File: src/rtl/mem_port_arbiter.sv
// mem_port_arbiter
// Shares one single-port synchronous memory between the instruction-fetch
// requester (i_*) and the MEM-stage data requester (d_*). One access is in
// flight at a time; the data port wins ties unless fetch has been passed over
// STARVE_MAX times in a row while it was requesting.
//
// Handshake: a requester raises *_req with stable address/controls and holds
// it until it samples *_ack high. *_ack is a one-cycle pulse and the matching
// *_rdata is valid in that cycle and held until the next read for that port.
// The owner's req is ignored during its ack cycle.
//
// Ports:
//   clk, reset            rising-edge clock, synchronous active-low reset
//   i_req/i_addr          fetch request and word address
//   i_ack/i_rdata/i_stall fetch completion pulse, fetched word, stall
//   d_req/d_we/d_addr/d_wdata  data request, write enable, address, data
//   d_ack/d_rdata/d_stall data completion pulse, read word, stall
//   mem_en/mem_we/mem_addr/mem_wdata  registered memory strobe and controls
//   mem_rdata             memory read data, valid the cycle after mem_en
//   busy                  FSM not idle (registered)
//   dbg_state             current FSM state, for checkers
module mem_port_arbiter #(
   parameter int ADDR_W     = 8,
   parameter int DATA_W     = 32,
   parameter int STARVE_MAX = 3
) (
   input  logic              clk,
   input  logic              reset,
   input  logic              i_req,
   input  logic [ADDR_W-1:0] i_addr,
   output logic              i_ack,
   output logic [DATA_W-1:0] i_rdata,
   output logic              i_stall,
   input  logic              d_req,
   input  logic              d_we,
   input  logic [ADDR_W-1:0] d_addr,
   input  logic [DATA_W-1:0] d_wdata,
   output logic              d_ack,
   output logic [DATA_W-1:0] d_rdata,
   output logic              d_stall,
   output logic              mem_en,
   output logic              mem_we,
   output logic [ADDR_W-1:0] mem_addr,
   output logic [DATA_W-1:0] mem_wdata,
   input  logic [DATA_W-1:0] mem_rdata,
   output logic              busy,
   output logic [1:0]        dbg_state
);

   typedef enum logic [1:0] {
      S_IDLE = 2'd0,
      S_ACC  = 2'd1,
      S_CAP  = 2'd2,
      S_ACK  = 2'd3
   } state_t;

   localparam logic [3:0] STARVE_LIM = 4'(STARVE_MAX);

   state_t              state_q, state_d;
   logic                own_d_q, own_d_d;     // 1: data port owns the access
   logic                lat_we_q, lat_we_d;
   logic [3:0]          starve_q, starve_d;
   logic                mem_en_q, mem_en_d;
   logic                mem_we_q, mem_we_d;
   logic [ADDR_W-1:0]   mem_addr_q, mem_addr_d;
   logic [DATA_W-1:0]   mem_wdata_q, mem_wdata_d;
   logic                i_ack_q, i_ack_d;
   logic                d_ack_q, d_ack_d;
   logic [DATA_W-1:0]   i_rdata_q, i_rdata_d;
   logic [DATA_W-1:0]   d_rdata_q, d_rdata_d;
   logic                busy_q, busy_d;
   logic                grant_i, grant_d;
   logic                i_pending;

   always_comb begin
      state_d     = state_q;
      own_d_d     = own_d_q;
      lat_we_d    = lat_we_q;
      starve_d    = starve_q;
      mem_en_d    = 1'b0;
      mem_we_d    = 1'b0;
      mem_addr_d  = '0;
      mem_wdata_d = '0;
      i_ack_d     = 1'b0;
      d_ack_d     = 1'b0;
      i_rdata_d   = i_rdata_q;
      d_rdata_d   = d_rdata_q;
      grant_i     = 1'b0;
      grant_d     = 1'b0;
      i_pending   = i_req;

      case (state_q)
         S_IDLE: begin
            // Data wins ties unless fetch has been starved long enough.
            if (d_req && !(i_req && starve_q == STARVE_LIM)) begin
               grant_d = 1'b1;
            end else if (i_req) begin
               grant_i = 1'b1;
            end
         end
         S_ACC: begin
            state_d = S_CAP;
         end
         S_CAP: begin
            state_d = S_ACK;
            if (own_d_q) begin
               d_ack_d = 1'b1;
               if (!lat_we_q) d_rdata_d = mem_rdata;
            end else begin
               i_ack_d = 1'b1;
               if (!lat_we_q) i_rdata_d = mem_rdata;
            end
         end
         default: begin
            // Only the non-owner may be handed the memory directly; the
            // owner's req is still the one it just had serviced.
            if (own_d_q && i_req) begin
               grant_i = 1'b1;
            end else if (!own_d_q && d_req) begin
               grant_d   = 1'b1;
               i_pending = 1'b0;
            end else begin
               state_d = S_IDLE;
            end
         end
      endcase

      if (grant_d) begin
         state_d     = S_ACC;
         own_d_d     = 1'b1;
         lat_we_d    = d_we;
         mem_en_d    = 1'b1;
         mem_we_d    = d_we;
         mem_addr_d  = d_addr;
         mem_wdata_d = d_wdata;
         if (i_pending && starve_q < STARVE_LIM) starve_d = starve_q + 4'd1;
      end else if (grant_i) begin
         state_d     = S_ACC;
         own_d_d     = 1'b0;
         lat_we_d    = 1'b0;
         mem_en_d    = 1'b1;
         mem_addr_d  = i_addr;
         starve_d    = 4'd0;
      end

      busy_d = (state_d != S_IDLE);
   end

   always_ff @(posedge clk) begin
      if (!reset) begin
         state_q     <= S_IDLE;
         own_d_q     <= 1'b0;
         lat_we_q    <= 1'b0;
         starve_q    <= 4'd0;
         mem_en_q    <= 1'b0;
         mem_we_q    <= 1'b0;
         mem_addr_q  <= '0;
         mem_wdata_q <= '0;
         i_ack_q     <= 1'b0;
         d_ack_q     <= 1'b0;
         i_rdata_q   <= '0;
         d_rdata_q   <= '0;
         busy_q      <= 1'b0;
      end else begin
         state_q     <= state_d;
         own_d_q     <= own_d_d;
         lat_we_q    <= lat_we_d;
         starve_q    <= starve_d;
         mem_en_q    <= mem_en_d;
         mem_we_q    <= mem_we_d;
         mem_addr_q  <= mem_addr_d;
         mem_wdata_q <= mem_wdata_d;
         i_ack_q     <= i_ack_d;
         d_ack_q     <= d_ack_d;
         i_rdata_q   <= i_rdata_d;
         d_rdata_q   <= d_rdata_d;
         busy_q      <= busy_d;
      end
   end

   assign mem_en    = mem_en_q;
   assign mem_we    = mem_we_q;
   assign mem_addr  = mem_addr_q;
   assign mem_wdata = mem_wdata_q;
   assign i_ack     = i_ack_q;
   assign d_ack     = d_ack_q;
   assign i_rdata   = i_rdata_q;
   assign d_rdata   = d_rdata_q;
   assign busy      = busy_q;
   assign dbg_state = state_q;
   assign i_stall   = i_req & ~i_ack_q;
   assign d_stall   = d_req & ~d_ack_q;

endmodule

File: config.mk
export PLATFORM = ihp-sg13g2
export DESIGN_NAME = mem_port_arbiter
export DESIGN_NICKNAME = d
export VERILOG_FILES = /design/src/rtl/mem_port_arbiter.sv
export SDC_FILE = /design/constraint.sdc
export NUM_CORES = 1
export LEC_CHECK = 0
export BUFFER_PORTS_ARGS = -buffer_cell sg13g2_buf_2
export CAP_MARGIN = 0
export CORE_MARGIN = 20
export CORE_UTILIZATION = 54
export DETAILED_ROUTE_END_ITERATION = 10
export GPL_TIMING_DRIVEN = 1
export PLACE_DENSITY = 0.95
export SETUP_SLACK_MARGIN = 0.2
export SLEW_MARGIN = 15
export SYNTH_ARGS = -nofsm -noshare
export SYNTH_HDL_FRONTEND = slang
export SYNTH_SLANG_ARGS = --single-unit
File: constraint.sdc
create_clock -name clk -period 1.5 [get_ports clk]
set_input_delay 0.225 -clock clk [delete_from_list [all_inputs] [get_ports clk]]
set_output_delay 0.225 -clock clk [all_outputs]
set_load 0.1 [all_outputs]
==> results of run 1 <==
## what timing repair did
item,in CTS,in global routing
setup buffers,2,4
setup endpoints to repair,22,41
pin swaps,1,1
hold buffers,41,1
endpoints found under the hold margin,41,1
gates resized for setup,1,4
## layout make-up
type	instances	area, sq um
Inverter	7	38.1
Sequential cell	117	5740
Timing Repair Buffer	285	2860
Tie cell	117	849
Clock buffer	51	871
Fill cell	502	2890
Clock inverter	11	59.9
Multi-Input combinational cell	233	2800
## state kept, by name, indices dropped and copies added (netlist names)
register,cells
dbg_state,2
d_rdata,32
busy,1
mem_we,1
mem_addr,8
d_ack,1
mem_en,1
i_rdata,32
own_d_q,1
mem_wdata,32
starve_q,4
i_ack,1
lat_we_q,1
## kinds of logic (layout without fill, tap and decap cells)
| family | count (synthesis) | after routing | synth area share [%] |
|---|---|---|---|
| simple gates | 138 | 138 | 13.8 |
| other cells | 1 | 117 | 0.0800 |
| mux | 64 | 64 | 12.8 |
| compound gates | 30 | 30 | 3.96 |
| flops | 117 | 117 | 63.2 |
| buf+inv | 36 | 354 | 5.98 |
| xor+xnor | 1 | 1 | 0.160 |
## cells in the final DEF (no fill, tap or decap), drive strengths merged
master / netlist / layout
tiehi: 1 / 117
nand2: 13 / 13
or2: 1 / 1
nand4: 5 / 5
xnor2: 1 / 1
o21ai: 7 / 7
nand2b: 1 / 1
inv: 7 / 18
a21oi: 2 / 2
dlygate4sd3: 0 / 42
nand3b: 1 / 1
dfrbpq: 117 / 117
nor2: 8 / 8
mux2: 64 / 64
a221oi: 9 / 9
a22oi: 3 / 3
nand3: 4 / 4
buf: 29 / 294
and4: 1 / 1
and2: 99 / 99
a21o: 9 / 9
nor3: 4 / 4
nor2b: 1 / 1
## worst max-delay path by stage
stage / startpoint / end / slack (ps) / cells after the start
2_1_floorplan: dbg_state[0] / mem_addr[1] / 370 / 5
3_3_place_gp: i_req / mem_addr[0] / 260 / 6
3_5_place_dp: own_d_q / i_rdata[7] / 200 / 5
4_1_cts: dbg_state[0] / dbg_state[0] / 210 / 2
5_1_grt: dbg_state[0] / mem_wdata[23] / 200 / 7
6_report: dbg_state[0] / dbg_state[0] / 260 / 2
## routing by layer
metal | share of wire [%] | track usage, %
Metal2 | 55 | 35.4
Metal3 | 36 | 15.6
Metal4 | 8.4 | 2.10
Metal5 | 0 | 0
## critical path: stages, from the launching register on
cell and delay (ps):
dfrbpq_2 220, buf_2 130, buf_2 240
## power by group through the flow
stage	registers, mW	logic [mW]	clock network, mW
floorplan	5.15	0.453	0
global placement	4.56	1.27	0
detailed placement	4.57	1.30	0
CTS	4.53	1.38	2.61
global route	4.54	1.49	2.85
finish	4.53	1.43	2.69
## per-stage QoR
stage | util, % | cell area (sq um) | instances | setup slack, ps | hold slack, ps
after CTS | 81.7 | 13200 | 816 | 212 | 5.70
after global placement | 71.6 | 11500 | 711 | 259 | 276
after global routing | 82.0 | 13200 | 821 | 199 | 5.89
final | 82.0 | 13200 | 821 | 257 | 22.5
after detailed placement | 71.6 | 11500 | 711 | 195 | 282
after floorplan | - | 9920 | 503 | 367 | 264
==> results.md, run 1 <==
| Quantity | Value |
|:---|:---|
| First-pass GRT wire length | 38600 um |
| Tightest Hold Check Type | input pin to flop |
| Switch share | 24.6% |
| Data arrival time at the worst-slack endpoint | 1020 ps |
| Post-Syn Area | 0.00907 sq mm |
| Number of well-tap cells placed | 0 |
| Yosys Warn Count | 1 |
| Port buffer count | 197 |
| Pin count of the biggest net entering global routing | 17 |
| Final worst path period need | 1240 ps |
| Setup-failing EPs final | 0 |
| Setup tns final | 0 ps |
| Internal Power | 6.53 mW |
| Combinational share of power | 16.5% |
| Clock latency of the later-clocked register in the worst-skew pair | 430 ps |
| Element type at the critical path end | output port |
| Violations in the final reports | fanout limit |
| DIE AREA | 0.0288 sq mm |
| Library cell with the largest summed area after synthesis | dfrbpq_1 |
| Buffer type at the clock tree root | buf_4 |
| Result of the run | finished, violations left |
| Post-synthesis average cell area | 23.4 sq um |
| # IOs | 198 |
| Fraction of layout instances using a drive strength above 1 | 32.6% |
| Number of antenna cells inserted | 0 |
| Leakage power figure | 310 nW |
| HPWL after DPL | 16600 um |
| Max H-tree Level | 5 |
| Fmax achieved | 805 MHz |
| Number of nets in the layout | 895 |
| Number of routed nets with antenna violations | 0 |
| Final clock period utilization by the worst path | 82.9% |
| Largest fanout on the critical path | 6 |
| Clock group share of total power | 31.1% |
| Largest clock skew in the final design | 19.2 ps |
| Global routing usage summed across all routing layers | 12.6% |
| Worst-Margin Slew | 267 ps |
| Starting density of the core | 56.3% |
| Required time at the endpoint of the critical path | 1270 ps |
| Area Growth Syn to Fin | 45.7% |
| Power density cells | 655 mW/mm^2 |
| Detailed-route via count | 4587 |
| Number of max-fanout violations in the final report | 1 |
| Buffers from clock root to sink, at most | 3 |
| Number of CTS-inserted buffers | 49 |
| Number of endpoints with negative hold slack in the final report | 0 |
| Worst hold path cell count | 3 |
| Unrepaired setup endpoints after global routing | no |
| Number of distinct standard cells referenced by the synthesized netlist | 28 |
| Post-Synthesis Cells | 387 |
| Leftover overflow at the end of global routing | 0 |
| TritonCTS sink count | 117 |
| Total Wirelength | 26800 um |
| Number of antenna violations at the first check in global routing | 0 |
| Count of routing violations after the opening detailed-route iteration | 303 |
| Post-route Metal2 wirelength | 14800 um |
| Net Sw Power | 2.13 mW |
| Worst setup slack for register-to-register paths | 270 ps |
| Number of global-route vias before repair | 4587 |
| Routed length on Metal3 | 9770 um |
| Peak supply drop | 20600 uV |
| Register area share after synthesis | 63.2% |
| Floorplan die width | 170 um |
| Worst-case reg-to-reg path depth | 6 |
| Amount of wire on Metal4 after detailed routing | 2260 um |
| # DRC | 0 |
| TritonCTS clock tree | done |
| Yosys reg bits | 117 |
| CTS clk-pin slew, worst paths | 40 ps |
| Max Transition Viols Final | 0 |
| Floorplan die height | 170 um |
| Vias per cell | 5.59 |
| Post-synth top area share | 63.2% |
| Ranking of synthesized cells by area | dfrbpq_1, mux2_1, and2_1, buf_8, a221oi_1 |
| Commonest cells post-synth | dfrbpq_1, and2_1, mux2_1 |
| Capture endpoint of the worst hold path | starve_q[0] |
| Kind of critical path | flop to output port |
| Worst min-delay path startpoint | reset |
| Placeable Area | 0.0161 sq mm |
| Sum of internal, switching and leakage power | 8.66 mW |
| Most common flop cell mapped by yosys | dfrbpq_1 |
| Endpoint of the lowest-slack register-to-register path | mem_addr[4] |
| Most frequent cell after synthesis | dfrbpq_1 |
| Startpoint of the worst-slack reg-to-reg timing path | dbg_state[0] |
| Row count | 33 |
| Final weighted congestion of routability-driven global placement | 0.608 |
| First-pass iteration count of the detailed router | 5 |
| Max capacitance violation total | 0 |
| Wire per inst | 32.6 um |
| Fraction of power consumed by sequential logic | 52.3% |
| Type of element launching the critical path | flop |
| Relative slew slack | 89.4% |
Note: power is estimated with default switching activity, not from simulation.
==> run 2: changes to the inputs <==
- CORE_UTILIZATION: 54 -> 50
- PLACE_DENSITY: 0.95 -> 0.89
- clock period: 1.5 -> 1.2 ns (I/O delays scaled with it)
==> run 2 against run 1 <==
Compared with the run above:
- the flow finishes with violations (fanout limit, setup timing)
- global-route usage decreased by 0.74 points
- clock-buffer cell count shrank 1
- total power is 35% higher
- register-to-register slack lost 330 ps
- via count increased by 9.7%
- combinational power up 71%
- core utilization rose by 9.5 points
- critical path depth grew 4
- clock power grew 29%
- sequential share of layout area is 6.9 points lower
- sequential power rose by 27%
==> results.md, run 2 (synthesized netlist as in run 1, its figures left out) <==
| Quantity | Value | Delta |
|:---|:---|:---|
| Combinational share of power | 21.0% | +4.5 points |
| Placeable Area | 0.0173 sq mm | +7.2% |
| Clock latency of the later-clocked register in the worst-skew pair | 440 ps | about the same |
| First-pass GRT wire length | 39700 um | +2.9% |
| Peak supply drop | 10100 uV | -51% |
| CP delay by family, top | buffers and inverters |  |
| Number of global-route vias before repair | 4756 | +3.7% |
| HPWL after DPL | 16400 um | -1.4% |
| Startpoint of the worst-slack reg-to-reg timing path | dbg_state[1] |  |
| Final worst path period need | 1260 ps |  |
| Result of the run | finished, violations left |  |
| Worst setup slack for register-to-register paths | -60 ps | -330 ps |
| Placement-stage worst setup slack | 56.3 ps | -139 ps |
| Setup WS post-layout | -63.8 ps | -321 ps |
| Number of antenna violations at the first check in global routing | 0 | unchanged |
| # IOs | 198 | unchanged |
| Number of CTS-inserted buffers | 49 | unchanged |
| Required time at the endpoint of the critical path | 1480 ps | +210 ps |
| Data arrival time at the worst-slack endpoint | 1540 ps | +520 ps |
| # DRC | 0 | unchanged |
| Largest clock skew in the final design | 28.1 ps | +8.81 ps |
| Buffer type at the clock tree root | buf_4 |  |
| Type of element launching the critical path | flop |  |
| Final weighted congestion of routability-driven global placement | 0.595 | -2.0% |
| Fraction of layout instances using a drive strength above 1 | 37.6% | +5.0 points |
| Max H-tree Level | 5 | unchanged |
| Detailed-route via count | 5031 | +9.7% |
| Startpoint of the most critical setup path | dbg_state[1] |  |
| Floorplan die width | 175 um | +3.0% |
| Number of nets in the layout | 926 | +3.5% |
| Max capacitance violation total | 0 | unchanged |
| Number of well-tap cells placed | 0 | unchanged |
| Area occupied by registers | 0.00578 sq mm | +0.79% |
| Dpl cells | 716 | +0.70% |
| Critical path depth in cells | 6 | +4 |
| Unrepaired setup endpoints after global routing | yes |  |
| Smallest hold slack | 33.5 ps | +11.0 ps |
| Endpoint of the lowest-slack register-to-register path | own_d_q |  |
| Number of buffer and inverter instances along the worst setup path | 3 | +1 |
| Leftover overflow at the end of global routing | 0 | unchanged |
| Power density cells | 737 mW/mm^2 | +12% |
| Leakage power figure | 321 nW | +3.6% |
| Number of antenna cells inserted | 0 | unchanged |
| Crit path capture | own_d_q |  |
| Commonest cells after routing, fill and taps aside | buf_8, tiehi, and2_1 |  |
| Cell breakdown of the critical path | buf_1 > nand4_1 > buf_1 > buf_2 > a22oi_1 > o21ai_1 |  |
| Relative slew slack | 90.0% | +0.65 points |
| Kind of critical path | flop to flop |  |
| Number of fill cells in the layout | 355 | -29% |
| Tightest Hold Check Type | input pin to flop |  |
| Port buffer count | 197 | unchanged |
| Worst-case reg-to-reg path depth | 6 | unchanged |
| First-pass iteration count of the detailed router | 4 | -1 |
| Element type at the critical path end | flop |  |
| Sum of internal, switching and leakage power | 11.7 mW | +35% |
| Number of routed nets with antenna violations | 0 | unchanged |
| Final clock period utilization by the worst path | 105% |  |
| Global routing usage summed across all routing layers | 11.8% | -0.74 points |
| Delay of the slowest cell on the worst path | 240 ps | about the same |
| Number of endpoints with negative hold slack in the final report | 0 | unchanged |
| Count of routing violations after the opening detailed-route iteration | 407 | +34% |
| TritonCTS clock tree | done |  |
| Internal Power | 8.69 mW | +33% |
| Area Growth Syn to Fin | 74.5% |  |
| Most common cell on crit path | buf_1 |  |
| Most common cell after layout, fill and taps aside | buf_8 |  |
| Layout Cells excl Fill | 851 | +3.7% |
| Fraction of power consumed by sequential logic | 49.2% | -3.1 points |
| Wire per inst | 40.0 um | +23% |
| Buffers from clock root to sink, at most | 3 | unchanged |
| Total Wirelength | 34000 um | +27% |
| TritonCTS sink count | 117 | unchanged |
| Row count | 34 | +3.0% |
| Fmax achieved | 791 MHz |  |
| Cell with the biggest individual delay on the critical path | dfrbpq_2 |  |
| DIE AREA | 0.0305 sq mm | +6.1% |
| Max Transition Viols Final | 0 | unchanged |
| Area of the multi-input gates | 0.00281 sq mm | +0.26% |
| Starting density of the core | 52.5% | -3.8 points |
| Number of max-fanout violations in the final report | 1 | unchanged |
| Worst-Margin Slew | 250 ps | -16.4 ps |
| Largest fanout on the critical path | 6 | unchanged |
| Clock group share of total power | 29.8% | -1.3 points |
| Net Sw Power | 2.97 mW | +40% |
| Pin count of the biggest net entering global routing | 17 | unchanged |
| Floorplan die height | 175 um | +3.0% |
| Setup-failing EPs final | 7 | +7 |
| CTS clk-pin slew, worst paths | 50 ps | about the same |
| Vias per cell | 5.91 | +5.8% |
| Switch share | 25.5% | +0.90 points |
| Violations in the final reports | fanout limit, setup timing |  |
run 2: power by group through the flow:
stage | combinational (mW) | sequential, mW | clock [mW]
floorplan | 0.590 | 6.44 | 0
global placement | 1.62 | 5.71 | 0
detailed placement | 1.65 | 5.72 | 0
CTS | 2.03 | 5.67 | 3.22
global route | 2.51 | 5.74 | 3.63
finish | 2.44 | 5.74 | 3.48
run 2: worst min-delay path by stage:
| stage | endpoint | cells after the start | startpoint | slack [ps] |
|---|---|---|---|---|
| after global placement | starve_q[2] | 2 | starve_q[2] | 270 |
| after global routing | i_rdata[30] | 3 | mem_rdata[30] | -10 |
| after floorplan | starve_q[2] | 2 | starve_q[2] | 260 |
| after detailed placement | starve_q[2] | 2 | starve_q[2] | 290 |
| final | d_rdata[12] | 3 | mem_rdata[12] | 30 |
| after CTS | mem_addr[6] | 4 | i_addr[6] | 4 |
run 2: what timing repair did:
action,CTS,global route
pin swaps,12,47
setup buffers,18,6
gates resized for setup,158,152
hold endpoints to repair,42,4
setup endpoints to repair,198,205
hold buffers,46,4
run 2: worst reg2reg max path, stage by stage (launching register included):
cell and delay (ps):
dfrbpq_2 240, buf_1 90, nand4_1 220, buf_1 140, buf_2 110, a22oi_1 190, o21ai_1 120
run 2: routing by layer:
layer / vias up / global-route usage, % / wire length (um)
Metal1: 2195 / - / -
Metal2: 2512 / 31.2 / 17200
Metal3: 316 / 17.4 / 13700
Metal5: - / 0 / 54
Metal4: 8 / 0.413 / 3080
run 2: through the flow:
step                      instance area, sq um  setup TNS, ps  util (%)
after global routing                     15800           -537      91.6
after CTS                                14500              0      84.0
after detailed placement                 11700              0      67.5
after floorplan                          10000              0         -
after global placement                   11700              0      67.5
final                                    15800           -164      91.6
run 2: area by class of cell:
type                       count  area share (%)
clock buffer                  50            5.46
sequential                   117            36.5
timing repair buffer         316            34.3
tie                          117            5.37
multi-input combinational    233            17.8
inverter                       7           0.241
clock inverter                11           0.378
==> run 3: changes to the inputs <==
- CORE_MARGIN: 20 -> unset
==> run 3 against run 2 <==
Compared with the run above:
- the flow still finishes with violations (fanout limit, setup timing)
- cell count is 1.1% higher
- sequential cell count stayed put
- via count is 1.8% higher
- largest power group unchanged
==> results.md, run 3 (synthesized netlist as in run 1, its figures left out) <==
| Quantity | Value | Delta |
|:---|:---|:---|
| Result of the run | finished, violations left |  |
| Violations in the final reports | fanout limit, setup timing |  |
| Peak supply drop | 6790 uV | -33% |
| Relative slew slack | 90.6% | +0.62 points |
| Delay of the slowest cell on the worst path | 200 ps | -40 ps |
| Element type at the critical path end | flop |  |
| DIE AREA | 0.0288 sq mm | -5.6% |
| Smallest hold slack | 30.6 ps | -2.92 ps |
| Max Transition Viols Final | 0 | unchanged |
| Setup WS post-layout | -27.9 ps | +35.9 ps |
| Row count | 35 | +2.9% |
| Sum of internal, switching and leakage power | 11.6 mW | -0.15% |
| Worst min-delay path startpoint | mem_rdata[3] |  |
| Wire per inst | 39.1 um | -2.3% |
| Fmax achieved | 814 MHz | +2.9% |
| Worst-Margin Slew | 235 ps | -15.5 ps |
| TritonCTS sink count | 117 | unchanged |
| Buffers from clock root to sink, at most | 3 | unchanged |
| Leftover overflow at the end of global routing | 0 | unchanged |
| CP delay by family, top | buffers and inverters |  |
| Endpoint of the lowest-slack register-to-register path | mem_addr[6] |  |
| Number of nets in the layout | 935 | +0.97% |
| Largest clock skew in the final design | 19.5 ps | -8.59 ps |
| Placement-stage cell area | 0.0116 sq mm | -0.25% |
| Most common cell after layout, fill and taps aside | buf_8 |  |
| Worst hold path cell count | 3 | unchanged |
| Kind of critical path | flop to flop |  |
| Floorplan die height | 170 um | -2.9% |
| Number of routed nets with antenna violations | 0 | unchanged |
| Cell breakdown of the critical path | nor2_2 > nand4_1 > buf_2 > a21o_2 > buf_8 > buf_16 > a21o_1 |  |
| Setup-failing EPs final | 9 | +2 |
| TritonCTS clock tree | done |  |
| Number of antenna violations at the first check in global routing | 0 | unchanged |
| Number of well-tap cells placed | 0 | unchanged |
| Pin count of the biggest net entering global routing | 17 | unchanged |
| Starting density of the core | 51.0% | -1.5 points |
| Worst setup slack for register-to-register paths | -30 ps | +40 ps |
| Vias per cell | 5.96 | +0.78% |
| First-pass GRT wire length | 40400 um | +1.7% |
| Layout Cell Area excl Fill | 0.0160 sq mm | +0.83% |
| Total Wirelength | 33600 um | -1.3% |
| Count of routing violations after the opening detailed-route iteration | 448 | +10% |
| Port buffer count | 197 | unchanged |
| Area Growth Syn to Fin | 75.9% |  |
| First-pass iteration count of the detailed router | 5 | +1 |
| Clock latency of the later-clocked register in the worst-skew pair | 440 ps | about the same |
| Floorplan die width | 170 um | -2.9% |
| Global routing usage summed across all routing layers | 13.1% | +1.2 points |
| Number of endpoints with negative hold slack in the final report | 0 | unchanged |
| Number of buffer and inverter instances along the worst setup path | 3 | unchanged |
| Number of max-fanout violations in the final report | 1 | unchanged |
| Final weighted congestion of routability-driven global placement | 0.566 | -5.0% |
| Number of global-route vias before repair | 4846 | +1.9% |
| Startpoint of the worst-slack reg-to-reg timing path | starve_q[3] |  |
| Unrepaired setup endpoints after global routing | yes |  |
| Cell with the biggest individual delay on the critical path | dfrbpq_1 |  |
| Buffer type at the clock tree root | buf_4 |  |
| Max H-tree Level | 5 | unchanged |
| Number of antenna cells inserted | 0 | unchanged |
| Data arrival time at the worst-slack endpoint | 1530 ps | about the same |
| Tightest Hold Check Type | input pin to flop |  |
| Leakage power figure | 346 nW | +7.8% |
| CTS clk-pin slew, worst paths | 40 ps | about the same |
| Number of CTS-inserted buffers | 49 | unchanged |
| Detailed-route via count | 5124 | +1.8% |
| Worst-case reg-to-reg path depth | 7 | +1 |
| Max capacitance violation total | 0 | unchanged |
| Fraction of layout instances using a drive strength above 1 | 37.3% | -0.28 points |
| Commonest cells after routing, fill and taps aside | buf_8, tiehi, and2_1 |  |
| HPWL after DPL | 16200 um | -1.2% |
| Placement-stage worst setup slack | 88.2 ps | +31.9 ps |
| Type of element launching the critical path | flop |  |
| # IOs | 198 | unchanged |
| Final worst path period need | 1230 ps | -35.9 ps |
| # DRC | 0 | unchanged |
| Power density cells | 730 mW/mm^2 | -0.97% |
| Final clock period utilization by the worst path | 102% | -3.0 points |
| Largest fanout on the critical path | 5 | -1 |
| Required time at the endpoint of the critical path | 1510 ps | +30 ps |
| Placeable Area | 0.0178 sq mm | +2.9% |
| Capture endpoint of the worst hold path | d_rdata[3] |  |
-- run 3: worst min-delay path: stages --
cell	delay [ps]
buf_2	60
mux2_1	110
and2_1	70
-- run 3: what timing repair did --
| action | 4_1_cts | 5_1_grt |
|---|---|---|
| hold buffers | 47 | 10 |
| endpoints found under the setup margin | 182 | 211 |
| hold endpoints to repair | 42 | 11 |
| setup buffers | 12 | 14 |
| resized for setup | 157 | 158 |
| pin swaps | 8 | 28 |
-- run 3: cell type report --
| class | instances | area, sq um |
|---|---|---|
| clock inverter | 11 | 59.9 |
| inverter | 7 | 38.1 |
| timing repair buffer | 325 | 5540 |
| multi-input combinational | 233 | 2800 |
| clock buffer | 50 | 864 |
| fill | 383 | 1830 |
| sequential | 117 | 5800 |
| tie | 117 | 849 |
-- run 3: metal layers --
metal | vias up | track usage, % | wire length (um)
Metal1 | 2212 | - | -
Metal2 | 2485 | 35.1 | 17100
Metal3 | 404 | 18.0 | 12700
Metal4 | 23 | 1.25 | 3770
Metal5 | - | 0 | 79
-- run 3: where the power goes --
| part | total, mW | internal [mW] | switching [mW] |
|---|---|---|---|
| clock network | 3.47 | 2.02 | 1.45 |
| registers | 5.75 | 5.60 | 0.150 |
| logic | 2.43 | 1.08 | 1.35 |
| total | 11.6 | 8.69 | 2.95 |
-- run 3: worst max-delay path by stage --
stage | slack, ps | cells after the start | from | endpoint
floorplan | 70 | 5 | dbg_state[0] | mem_addr[1]
global placement | 110 | 6 | dbg_state[0] | d_rdata[20]
detailed placement | 90 | 6 | dbg_state[0] | d_rdata[22]
CTS | 170 | 2 | dbg_state[0] | dbg_state[0]
global route | -10 | 7 | starve_q[3] | mem_addr[6]
finish | -30 | 7 | starve_q[3] | mem_addr[6]
-- run 3: through the flow --
stage          util, %  std cells  TNS [ps]
3_5_place_dp      65.4        716         0
6_report          89.7        860      -108
3_3_place_gp      65.4        716         0
2_1_floorplan        -        503         0
5_1_grt           89.7        860     -61.7
4_1_cts           81.1        836         0
